**src/rtl/rd_pntrs_and_empty_if.sv**
```systemverilog
// Read-side FIFO pointer bus: request and foreign write pointer in, read address,
// Gray read pointer and registered status out.
interface rd_pntrs_and_empty_if #(
  parameter int AWIDTH = 4
);
  logic              rd_req_i;
  logic [AWIDTH:0]   wr_pntr_gray_i;
  logic [AWIDTH-1:0] rd_pntr_o;
  logic [AWIDTH:0]   rd_pntr_gray_wr_o;
  logic              rd_empty_o;
  logic              rd_almost_empty_o;
  logic [AWIDTH:0]   rd_usedw_o;

  // Consumer / write-domain side
  modport master (
    output rd_req_i,
    output wr_pntr_gray_i,
    input  rd_pntr_o,
    input  rd_pntr_gray_wr_o,
    input  rd_empty_o,
    input  rd_almost_empty_o,
    input  rd_usedw_o
  );

  // Pointer block side
  modport slave (
    input  rd_req_i,
    input  wr_pntr_gray_i,
    output rd_pntr_o,
    output rd_pntr_gray_wr_o,
    output rd_empty_o,
    output rd_almost_empty_o,
    output rd_usedw_o
  );
endinterface

```
**src/rtl/rd_pntrs_and_empty.sv**
```systemverilog
// Read-side pointer and status logic of a dual-clock FIFO: binary/Gray read
// pointers, write-pointer synchroniser, registered empty/almost-empty/used-words.
module rd_pntrs_and_empty #(
  parameter int DWIDTH        = 8,
  parameter int AWIDTH        = 4,
  parameter int AEMPTY_THRESH = 2
) (
  input logic                rd_clk_i,
  input logic                aclr_i,
  rd_pntrs_and_empty_if.slave bus
);

  localparam logic [AWIDTH:0] AE_LIMIT = (AWIDTH + 1)'(AEMPTY_THRESH);

  if (DWIDTH < 1 || AWIDTH < 1) begin : g_param_check
    $error("rd_pntrs_and_empty: DWIDTH and AWIDTH must be at least 1");
  end

  logic [AWIDTH:0] wr_sync1;
  logic [AWIDTH:0] wr_sync2;
  logic [AWIDTH:0] wr_bin_sync;
  logic [AWIDTH:0] rd_bin;
  logic [AWIDTH:0] rd_bin_next;
  logic [AWIDTH:0] rd_gray;
  logic [AWIDTH:0] rd_gray_next;
  logic [AWIDTH:0] usedw_next;
  logic [AWIDTH:0] rd_usedw;
  logic            rd_empty;
  logic            rd_almost_empty;
  logic            rd_en;

  always_comb begin
    // NOTE: every always_comb output gets a default before any conditional or
    // loop assignment, so no path can leave it unassigned and infer a latch.
    wr_bin_sync = '0;
    for (int i = 0; i <= AWIDTH; i++) begin
      wr_bin_sync[i] = ^(wr_sync2 >> i);
    end
    rd_en        = bus.rd_req_i & ~rd_empty;
    rd_bin_next  = rd_bin + (AWIDTH + 1)'(rd_en);
    rd_gray_next = rd_bin_next ^ (rd_bin_next >> 1);
    // Modulo subtraction: a full FIFO yields 2**AWIDTH thanks to the extra MSB
    usedw_next   = wr_bin_sync - rd_bin_next;
  end

  // Status looks ahead at rd_bin_next so the last read sets empty on its own edge
  always_ff @(posedge rd_clk_i or posedge aclr_i) begin
    if (aclr_i) begin
      wr_sync1        <= '0;
      wr_sync2        <= '0;
      rd_bin          <= '0;
      rd_gray         <= '0;
      rd_empty        <= 1'b1;
      rd_almost_empty <= 1'b1;
      rd_usedw        <= '0;
    end else begin
      // NOTE: sequential state uses non-blocking assignments so every flop
      // samples pre-edge values; wr_sync2 must see the old wr_sync1 here.
      wr_sync1        <= bus.wr_pntr_gray_i;
      wr_sync2        <= wr_sync1;
      rd_bin          <= rd_bin_next;
      rd_gray         <= rd_gray_next;
      rd_empty        <= (rd_gray_next == wr_sync2);
      rd_almost_empty <= (usedw_next <= AE_LIMIT);
      rd_usedw        <= usedw_next;
    end
  end

  assign bus.rd_pntr_o         = rd_bin[AWIDTH-1:0];
  assign bus.rd_pntr_gray_wr_o = rd_gray;
  assign bus.rd_empty_o        = rd_empty;
  assign bus.rd_almost_empty_o = rd_almost_empty;
  assign bus.rd_usedw_o        = rd_usedw;

endmodule
```
**src/flat_wrapper.sv**
```systemverilog
// flat-port wrapper written by rule: the top's interface ports become plain ports
module rd_pntrs_and_empty_flat 
#(
  parameter int DWIDTH        = 8,
  parameter int AWIDTH        = 4,
  parameter int AEMPTY_THRESH = 2
)
  (rd_clk_i, aclr_i, bus_rd_req_i, bus_wr_pntr_gray_i, bus_rd_pntr_o, bus_rd_pntr_gray_wr_o, bus_rd_empty_o, bus_rd_almost_empty_o, bus_rd_usedw_o);
  rd_pntrs_and_empty_if #(.AWIDTH(AWIDTH)) bus_i ();
  input logic rd_clk_i;
  input logic aclr_i;
  input wire logic [$bits(bus_i.rd_req_i)-1:0] bus_rd_req_i;
  input wire logic [$bits(bus_i.wr_pntr_gray_i)-1:0] bus_wr_pntr_gray_i;
  output wire logic [$bits(bus_i.rd_pntr_o)-1:0] bus_rd_pntr_o;
  output wire logic [$bits(bus_i.rd_pntr_gray_wr_o)-1:0] bus_rd_pntr_gray_wr_o;
  output wire logic [$bits(bus_i.rd_empty_o)-1:0] bus_rd_empty_o;
  output wire logic [$bits(bus_i.rd_almost_empty_o)-1:0] bus_rd_almost_empty_o;
  output wire logic [$bits(bus_i.rd_usedw_o)-1:0] bus_rd_usedw_o;
  assign bus_i.rd_req_i = bus_rd_req_i;
  assign bus_i.wr_pntr_gray_i = bus_wr_pntr_gray_i;
  assign bus_rd_pntr_o = bus_i.rd_pntr_o;
  assign bus_rd_pntr_gray_wr_o = bus_i.rd_pntr_gray_wr_o;
  assign bus_rd_empty_o = bus_i.rd_empty_o;
  assign bus_rd_almost_empty_o = bus_i.rd_almost_empty_o;
  assign bus_rd_usedw_o = bus_i.rd_usedw_o;
  rd_pntrs_and_empty #(.DWIDTH(DWIDTH), .AWIDTH(AWIDTH), .AEMPTY_THRESH(AEMPTY_THRESH)) u_core (.rd_clk_i(rd_clk_i), .aclr_i(aclr_i), .bus(bus_i));
endmodule
```
**config.mk**
```make
export PLATFORM = asap7
export DESIGN_NAME = rd_pntrs_and_empty_flat
export DESIGN_NICKNAME = d
export VERILOG_FILES = /design/src/rtl/rd_pntrs_and_empty_if.sv /design/src/rtl/rd_pntrs_and_empty.sv /design/src/flat_wrapper.sv
export SDC_FILE = /design/constraint.sdc
export NUM_CORES = 1
export LEC_CHECK = 0
export BUFFER_PORTS_ARGS = -buffer_cell BUFx2_ASAP7_75t_R
export CAP_MARGIN = 40
export CORE_AREA = 1 1 6.9 7.1
export CORNER = TC
export DETAILED_ROUTE_END_ITERATION = 12
export DIE_AREA = 0 0 7.9 8.1
export PLACE_DENSITY_LB_ADDON = 0.25
export SLEW_MARGIN = 20
export SYNTH_ARGS = -nofsm -noshare
export SYNTH_HDL_FRONTEND = slang
export SYNTH_SLANG_ARGS = --single-unit
```
**constraint.sdc**
```tcl
# times in ps, capacitances in fF
create_clock -name rd_clk_i -period 440 [get_ports rd_clk_i]
set_clock_uncertainty 15 [all_clocks]
set_input_delay 22 -clock rd_clk_i [delete_from_list [all_inputs] [get_ports rd_clk_i]]
set_output_delay 22 -clock rd_clk_i [all_outputs]
set_load 2 [all_outputs]
```
==> flow_metrics.env, run 1 <==
export IMPL_ys_ff_latch=26
export IMPL_grt_pass1_wl_um=471
export IMPL_ctsLongestPathBuffers=2
export IMPL_cts_htree_levels=1
export IMPL_tightest_slew_ps=221
export IMPL_hold_class="in -> reg"
export IMPL_cts_root_buf="BUFx2"
export IMPL_wl_per_cell_um=1.22
export IMPL_dpl_hpwl_um=214
export IMPL_netlist_area_leader_share=0.524
export IMPL_end_kind="flip-flop"
export IMPL_cts_sinks=26
export IMPL_drive_gt1_frac=0.454
export IMPL_avgSynthCellArea_um2=0.168
export IMPL_drv_slew=0
export IMPL_totalWireLength_um=278
export IMPL_via_per_inst=4.95
export IMPL_drt_antenna_violating_nets=0
export IMPL_final_common_cell="BUFx2"
export IMPL_syn_to_final_growth_pct=30.5
export IMPL_grt_usage=0.0582
export IMPL_ys_seq_area_frac=0.524
export IMPL_start_util=0.543
export IMPL_layout_nets=195
export IMPL_synth_adder_area_share=0.0217
export IMPL_ir_worst_vdd_mv=9.32
export IMPL_p_leak_nw=14.3
export IMPL_io_buffers=23
export IMPL_cts_buffers=3
export IMPL_clkTransAtPathRegs_ps=41
export IMPL_ios=24
export IMPL_fp_row_count=22
export IMPL_drt_iter0_drc=13
export IMPL_vias=1123
export IMPL_critPathMaxFanout=3
export IMPL_slowest_delay_ps=76
export IMPL_drc=0
export IMPL_gp_congestion=0.517
export IMPL_dieHeight_um=8.10
export IMPL_setup_violations=0
export IMPL_cts_tree="done"
export IMPL_synth_area_um2=18.8
export IMPL_cts_resized=0
export IMPL_relSlewSlack=0.309
export IMPL_synth_comb_area_leader="XOR/XNOR gates"
export IMPL_hold_viol=0
export IMPL_synth_area_top_cells="DFFASRHQNx1, XNOR2x2, INVx1"
export IMPL_grt_max_degree=27
export IMPL_core_um2=34.6
export IMPL_crit_type="reg -> reg"
export IMPL_cpMaxStageDelayCell="DFFASRHQNx1"
export IMPL_final_cell_mix="BUFx2, INVx1, DFFASRHQNx1, TIEHIx1, XNOR2x2"
export IMPL_grt_pass1_vias=1095
export IMPL_synth_top_cell_by_area="DFFASRHQNx1"
export IMPL_dieArea_um2=64.0
export IMPL_synth_xor_area_frac=0.192
export IMPL_fin_crit_sh=0.962
export IMPL_worstPathRequired_ps=459
export IMPL_setup_ws_ps=16.6
export IMPL_clock_latency_ps=49
export IMPL_antenna_cells=0
export IMPL_critPathLaunchType="flip-flop"
export IMPL_die_w_um=7.90
export IMPL_p_per_area_nw_per_um2=15000
export IMPL_max_freq_mhz=2360
export IMPL_syn_inst=112
export IMPL_rsz0062_at_grt="no"
export IMPL_synth_distinct_cells=26
export IMPL_firstDrtPassIters=3
export IMPL_critPathArrivalTime_ps=442
export IMPL_maxCapViolations=0
export IMPL_ys_warnings_count=1
export IMPL_synth_compound_area_frac=0.0628
export IMPL_period_needed_ps=423
export IMPL_path_cells="XNOR2x2, XNOR2x1, XNOR2x1, OR2x2, FAx1, INVx1, OA21x2, AO221x1, OA22x2, XNOR2x2, NOR2x2"
export IMPL_tns_ps=0
export IMPL_dp_slack_ps=16.7
export IMPL_synth_simple_gate_area_frac=0.126
export IMPL_grt_ovfl_total=0
export IMPL_status="completed"
-- power breakdown --
group          internal [mW]  leakage, nW  switching, mW
clock network        0.00718        0.205         0.0193
registers             0.0994         4.64         0.0174
logic                  0.115         9.49          0.111
-- critical path, delay by kind of cell (launching register included) --
family	cells	cell delay, ps
xor+xnor	4	123
compound gates	3	84
simple gates	2	40
buf+inv	1	27
flops	1	76
fa+ha+maj	1	42
-- cell usage after synthesis --
library cell and number:
NOR2x2 2, OA211x2 1, INVx3 2, AOI21x1 1
AND3x1 1, AND2x2 3, INVx1 26, INVx2 1
XNOR2x2 12, FAx1 2, NAND2x1 4, AND2x4 1
AND5x2 1, OA22x2 1, NOR2x1 3, AND4x1 2
XOR2x1 1, TIEHIx1 1, XOR2x2 4, OA21x2 5
AO221x1 2, DFFASRHQNx1 26, XNOR2x1 5, OR4x1 1
OR2x2 3, AND3x2 1
-- what timing repair did --
| item | 4_1_cts | 5_1_grt |
|---|---|---|
| hold buffers | 16 | 3 |
| endpoints found under the hold margin | 7 | 3 |
| endpoints found under the setup margin | 0 | 1 |
| setup buffers | 0 | 1 |
-- metrics by stage --
stage	instance area (um2)	power, mW	hold WS (ps)	utilization	std cells
global placement	22.9	0.341	12.5	0.660	204
global route	24.6	0.384	-0.670	0.709	227
finish	24.6	0.369	1.38	0.709	227
floorplan	19.9	0.302	-3.38	-	137
detailed placement	22.9	0.343	12.5	0.660	204
CTS	24.2	0.371	0.0478	0.700	223
-- final timing paths --
| kind | from | endpoint | slack [ps] | depth (start not counted) |
|---|---|---|---|---|
| max | u_core.wr_sync2[1] | u_core.bus.rd_almost_empty_o | 17 | 11 |
| min reg2reg | u_core.wr_sync1[4] | u_core.wr_sync2[4] | 29 | 1 |
| min in group asynchronous | aclr_i | u_core.wr_sync1[3] | 6 | 2 |
| max reg2reg | u_core.wr_sync2[1] | u_core.bus.rd_almost_empty_o | 17 | 11 |
| max in group asynchronous | aclr_i | u_core.bus.rd_empty_o | 316 | 2 |
| min | bus_wr_pntr_gray_i[3] | u_core.wr_sync1[3] | 1 | 4 |
-- metal layers --
layer / up-vias / GRT usage / wire (um)
M1: 435 / - / -
M2: 623 / 0.109 / 84
M3: 52 / 0.130 / 157
M6: 0 / 0 / 0
M5: 0 / 0.0224 / 10
M7: - / 0 / 0
M4: 13 / 0.0215 / 26
-- state kept, by name, indices dropped and copies added, names as in the netlist --
name / flops
u_core.bus.rd_pntr_gray_wr_o: 4
u_core.wr_sync1: 5
u_core.bus.rd_almost_empty_o: 1
u_core.wr_sync2: 5
u_core.bus.rd_empty_o: 1
u_core.bus.rd_usedw_o: 5
u_core.rd_bin: 5
-- layout make-up --
cell class | instances | area (um2)
clock buffers | 3 | 0.219
fillers | 183 | 10.1
inverters | 29 | 1.34
multi-input cells | 56 | 7.57
flip-flops and latches | 26 | 9.86
well taps | 44 | 1.28
tie cells | 26 | 1.14
repair buffers | 43 | 3.15
-- kinds of logic after synthesis --
family,after synthesis
and+or+nand+nor,22
AOI/OAI and AO/OA,10
xor gates and xnor gates,22
DFF,26
other,1
adders and majority gates,2
buffers and inverters,29
Note: power is estimated with default switching activity, not from simulation.
==> run 2: changes to the inputs <==
--- a/config.mk
+++ b/config.mk
@@ -5,7 +5,7 @@
 export SDC_FILE = /design/constraint.sdc
 export NUM_CORES = 1
 export LEC_CHECK = 0
-export BUFFER_PORTS_ARGS = -buffer_cell BUFx2_ASAP7_75t_R
+export BUFFER_PORTS_ARGS = -buffer_cell BUFx4_ASAP7_75t_R
 export CAP_MARGIN = 40
 export CORE_AREA = 1 1 6.9 7.1
 export CORNER = TC
==> flow_metrics.env, run 2 (same netlist as run 1, synthesis figures left out) <==
export IMPL_grt_usage=0.0615
export IMPL_hold_slack_ps=8.44
export IMPL_rr_worst_depth=11
export IMPL_critPathArrivalTime_ps=451
export IMPL_drt_antenna_violating_nets=0
export IMPL_antenna_cells=0
export IMPL_start_util=0.543
export IMPL_period_needed_ps=429
export IMPL_startpoint="u_core.wr_sync2[4]"
export IMPL_r2r_setup_slack_ps=11
export IMPL_setup_violations=0
export IMPL_wl_per_cell_um=1.27
export IMPL_layout_nets=191
export IMPL_crit_end="u_core.bus.rd_almost_empty_o"
export IMPL_dieArea_um2=64.0
export IMPL_ctsLongestPathBuffers=2
export IMPL_crit_type="reg -> reg"
export IMPL_via_per_inst=4.95
export IMPL_cts_buffers=3
export IMPL_critPathMaxFanout=3
export IMPL_clock_latency_ps=49
export IMPL_cts_htree_levels=1
export IMPL_m3_length_um=159
export IMPL_route_m4_wl_um=20
export IMPL_max_freq_mhz=2330
export IMPL_fin_area_um2=24.9
export IMPL_p_leak_nw=15.3
export IMPL_grt_max_degree=27
export IMPL_fin_util=0.719
export IMPL_cts_sinks=26
export IMPL_gp_congestion=0.513
export IMPL_status="completed"
export IMPL_tns_ps=0
export IMPL_clkTransAtPathRegs_ps=40
export IMPL_maxCapViolations=0
export IMPL_reg2reg_from="u_core.wr_sync2[4]"
export IMPL_tightest_slew_ps=215
export IMPL_end_kind="flip-flop"
export IMPL_cts_resized=0
export IMPL_critPathLaunchType="flip-flop"
export IMPL_cts_root_buf="BUFx2"
export IMPL_cts_tree="done"
export IMPL_core_um2=34.6
export IMPL_routedLengthm2_um=89
export IMPL_syn_to_final_growth_pct=32.5
export IMPL_firstDrtPassIters=2
export IMPL_fin_crit_sh=0.975
export IMPL_grt_ovfl_total=0
export IMPL_totalWireLength_um=284
export IMPL_final_cell_mix="INVx1, DFFASRHQNx1, TIEHIx1"
export IMPL_relSlewSlack=0.329
export IMPL_vias=1104
export IMPL_dieHeight_um=8.10
export IMPL_rsz0062_at_grt="no"
export IMPL_rr_endpoint="u_core.bus.rd_almost_empty_o"
export IMPL_die_w_um=7.90
export IMPL_drv_slew=0
export IMPL_placed_area_um2=23.5
export IMPL_grt_pass1_vias=1205
export IMPL_fp_row_count=22
export IMPL_dpl_hpwl_um=226
export IMPL_drive_gt1_frac=0.441
export IMPL_hold_class="in -> reg"
export IMPL_ir_worst_vdd_mv=9.86
export IMPL_grt_pass1_wl_um=499
export IMPL_worstPathRequired_ps=463
export IMPL_p_per_area_nw_per_um2=15400
export IMPL_ios=24
export IMPL_io_buffers=23
export IMPL_finalPower_mw=0.383
export IMPL_hold_viol=0
export IMPL_drt_iter0_drc=8
export IMPL_drc=0
run 2: cell types whose count changed in the layout (fill, tap and decap cells not counted), sizes merged:
cell | before | now
BUF | 46 | 42
run 2: layout make-up:
type	count	area (um2)
fill	184	9.72
tap	44	1.28
multi-input combinational	56	7.57
inverter	29	1.34
timing repair buffer	39	3.51
tie	26	1.14
clock buffer	3	0.219
sequential	26	9.86
run 2: repair_timing:
action | in CTS | in global routing
endpoints found under the setup margin | 0 | 0
hold buffers | 16 | 0
setup buffers | 0 | 0
hold endpoints to repair | 7 | 0
run 2: worst min path at each step:
stage	startpoint	end	slack (ps)	cells past startpoint
5_1_grt	bus_wr_pntr_gray_i[3]	u_core.wr_sync1[3]	7	4
4_1_cts	bus_wr_pntr_gray_i[4]	u_core.wr_sync1[4]	7	4
3_5_place_dp	bus_wr_pntr_gray_i[1]	u_core.wr_sync1[1]	20	1
6_report	bus_wr_pntr_gray_i[3]	u_core.wr_sync1[3]	8	4
2_1_floorplan	bus_wr_pntr_gray_i[0]	u_core.wr_sync1[0]	-3	0
3_3_place_gp	bus_wr_pntr_gray_i[0]	u_core.wr_sync1[0]	20	1
run 2: layer usage:
layer / track usage / vias to the layer above / part of all wire
M7: 0 / - / 0
M6: 0 / 0 / 0
M5: 0.0283 / 0 / 0.049
M4: 0.0215 / 16 / 0.070
M3: 0.143 / 43 / 0.56
M2: 0.105 / 618 / 0.31
M1: - / 427 / -
run 2: worst max-delay path: stages, from the launching register on:
cell and delay, ps:
DFFASRHQNx1 82, XOR2x2 42, XNOR2x1 25, XNOR2x1 27, OR2x2 30, FAx1 42, INVx1 28, OA21x2 30
AO221x1 29, OA22x2 26, XNOR2x2 31, NOR2x2 11
run 2: report_power, final:
group | switching [mW] | leakage (nW) | internal (mW)
sequential | 0.0172 | 4.64 | 0.0994
clock | 0.0191 | 0.205 | 0.00717
combinational | 0.112 | 10.4 | 0.128
run 2: stage by stage:
step	cells	worst slack, ps
4_1_cts	223	10.9
3_5_place_dp	204	14.2
6_report	223	11.1
5_1_grt	223	0.977
2_1_floorplan	137	33.6
3_3_place_gp	204	22.8
==> run 3: changes to the inputs <==
--- a/config.mk
+++ b/config.mk
@@ -5,13 +5,14 @@
 export SDC_FILE = /design/constraint.sdc
 export NUM_CORES = 1
 export LEC_CHECK = 0
+export ABC_AREA = 1
 export BUFFER_PORTS_ARGS = -buffer_cell BUFx4_ASAP7_75t_R
 export CAP_MARGIN = 40
-export CORE_AREA = 1 1 6.9 7.1
+export CORE_AREA = 1 1 7.2 7.4
 export CORNER = TC
 export DETAILED_ROUTE_END_ITERATION = 12
-export DIE_AREA = 0 0 7.9 8.1
-export PLACE_DENSITY_LB_ADDON = 0.25
+export DIE_AREA = 0 0 8.2 8.4
+export PLACE_DENSITY = 0.77
 export SLEW_MARGIN = 20
 export SYNTH_ARGS = -nofsm -noshare
 export SYNTH_HDL_FRONTEND = slang
==> flow_metrics.env, run 3 <==
export IMPL_cts_buffers=3
export IMPL_ys_ff_latch=26
export IMPL_synthMostInstantiatedCell="INVx1"
export IMPL_relSlewSlack=0.310
export IMPL_m3_usage=0.166
export IMPL_worstPathRequired_ps=461
export IMPL_dieHeight_um=8.40
export IMPL_cts_tree="done"
export IMPL_final_common_cell="INVx1"
export IMPL_final_cell_mix="INVx1, DFFASRHQNx1, TIEHIx1"
export IMPL_start_util=0.540
export IMPL_dieArea_um2=68.9
export IMPL_grt_pass1_vias=1283
export IMPL_cts_sinks=26
export IMPL_vias=1194
export IMPL_synth_area_um2=20.6
export IMPL_critPathMaxFanout=4
export IMPL_rr_worst_depth=10
export IMPL_cts_resized=0
export IMPL_syn_to_final_growth_pct=29.9
export IMPL_cts_htree_levels=1
export IMPL_clock_latency_ps=51
export IMPL_status="completed"
export IMPL_syn_inst=133
export IMPL_firstDrtPassIters=3
export IMPL_ir_worst_vdd_mv=4.43
export IMPL_setup_ws_ps=23.1
export IMPL_ios=24
export IMPL_routedLengthm2_um=96
export IMPL_fin_crit_sh=0.947
export IMPL_tns_ps=0
export IMPL_netlist_area_leader_share=0.477
export IMPL_crit_type="reg -> reg"
export IMPL_yosys_most_used_dff="DFFASRHQNx1"
export IMPL_synth_area_top_cells="DFFASRHQNx1, XOR2x2, INVx1"
export IMPL_gp_congestion=0.487
export IMPL_gr_max_usage_layer="M3"
export IMPL_grt_pass1_wl_um=559
export IMPL_period_needed_ps=417
export IMPL_synthTopCellsByCount="INVx1, DFFASRHQNx1, XOR2x2, NAND2x1, NOR2x1"
export IMPL_m3_length_um=194
export IMPL_drv_slew=0
export IMPL_synthArstFlopShare=1.00
export IMPL_use_m2=0.105
export IMPL_wl_per_cell_um=1.29
export IMPL_fin_util=0.701
export IMPL_io_buffers=23
export IMPL_layout_nets=211
export IMPL_via_per_inst=4.85
export IMPL_ys_seq_area_frac=0.477
export IMPL_route_m4_wl_um=14
export IMPL_slowest_delay_ps=84
export IMPL_rsz0062_at_grt="no"
export IMPL_end_kind="flip-flop"
export IMPL_grt_ovfl_total=0
export IMPL_setup_violations=0
export IMPL_placedCellCount=226
export IMPL_maxCapViolations=0
export IMPL_fp_row_count=23
export IMPL_synth_distinct_cells=18
export IMPL_drc=0
export IMPL_synth_top_cell_by_area="DFFASRHQNx1"
export IMPL_totalWireLength_um=318
export IMPL_p_leak_nw=15.9
export IMPL_postCtsSetupRepairBufs=0
export IMPL_path_cells="XOR2x2, INVx1, NAND2x1, AOI21x1, OAI21x1, FAx1, FAx1, AOI21x1, NAND2x1, NOR2x2"
export IMPL_dpl_hpwl_um=266
export IMPL_hold_viol=0
export IMPL_cpMaxStageDelayCell="DFFASRHQNx1"
export IMPL_antenna_cells=0
export IMPL_die_w_um=8.20
export IMPL_tightest_slew_ps=221
export IMPL_ctsLongestPathBuffers=2
export IMPL_clkTransAtPathRegs_ps=44
export IMPL_p_per_area_nw_per_um2=14400
export IMPL_drt_iter0_drc=12
export IMPL_final_cells=246
export IMPL_core_um2=38.2
export IMPL_dp_slack_ps=29.4
export IMPL_critPathLaunchType="flip-flop"
export IMPL_use_m4=0.0168
export IMPL_hold_class="in -> reg"
export IMPL_holdPathStages=4
export IMPL_grt_usage=0.0652
export IMPL_critPathArrivalTime_ps=438
export IMPL_grt_max_degree=27
export IMPL_avgSynthCellArea_um2=0.155
export IMPL_drt_antenna_violating_nets=0
export IMPL_ys_warnings_count=1
export IMPL_max_freq_mhz=2400
export IMPL_cts_root_buf="BUFx2"
export IMPL_r2r_setup_slack_ps=23
export IMPL_drive_gt1_frac=0.340
==> run 3: changes by cell type in the layout (fill, tap and decap cells not counted), sizes merged, moves of 8 or more <==
cell   previous run  this run
XNOR2            17         2
NAND2             4        15
OAI21             0         9
XOR2              5        14
AOI21             1         9
NOR2              5        13
==> run 3: repair_timing <==
item | 4_1_cts | 5_1_grt
setup endpoints to repair | 0 | 0
hold buffers | 16 | 0
hold endpoints to repair | 6 | 0
==> run 3: layout make-up <==
| type | count | area (um2) |
|---|---|---|
| flip-flops and latches | 26 | 9.86 |
| fillers | 208 | 11.4 |
| tie cells | 26 | 1.14 |
| well taps | 46 | 1.34 |
| multi-input cells | 71 | 9.14 |
| repair buffers | 39 | 3.51 |
| clock inverters | 1 | 0.0729 |
| inverters | 34 | 1.53 |
| clock buffers | 3 | 0.219 |
==> run 3: cell families after synthesis <==
group	synth area share
buffers and inverters	0.0777
and+or+nand+nor	0.197
other	0.00212
AOI/OAI and AO/OA	0.102
adders and majority gates	0.0198
DFF	0.477
xor gates and xnor gates	0.124
==> run 3: worst paths after layout <==
check                                                    end                   from
worst max-delay path            u_core.bus.rd_almost_empty_o     u_core.wr_sync2[4]
worst min-delay path                      u_core.wr_sync1[0]  bus_wr_pntr_gray_i[0]
worst max register to register  u_core.bus.rd_almost_empty_o     u_core.wr_sync2[4]
worst min register to register            u_core.wr_sync2[0]     u_core.wr_sync1[0]
max in group asynchronous              u_core.bus.rd_empty_o                 aclr_i
min in group asynchronous                 u_core.wr_sync2[2]                 aclr_i
==> run 3: per-stage QoR <==
| step | total power [mW] | hold slack (ps) | instance area [um2] |
|---|---|---|---|
| after global routing | 0.403 | 2.19 | 26.8 |
| after CTS | 0.391 | 4.21 | 26.8 |
| after global placement | 0.357 | 19.6 | 25.4 |
| final | 0.387 | 5.42 | 26.8 |
| after detailed placement | 0.361 | 19.6 | 25.4 |
| after floorplan | 0.308 | -3.38 | 21.7 |
==> run 3: worst max-delay path, delay by kind of cell, from the launching register on <==
kind,cells,cell delay [ps]
xor+xnor,1,45
buf+inv,1,19
simple gates,3,43
flops,1,84
fa+ha+maj,2,131
compound gates,3,63
==> run 3: metal layers <==
metal  up-vias  share of wire
M7           -              0
M6           0              0
M5           0          0.038
M4          15          0.044
M3          37           0.61
M2         653           0.30
M1         489              -
==> run 3: where the power goes <==
part	switching [mW]	leakage (nW)	total, mW	internal (mW)
clock network	0.0213	0.281	0.0294	0.00810
logic	0.130	11.0	0.241	0.111
registers	0.0190	4.62	0.117	0.0980
total	0.170	15.9	0.387	0.217
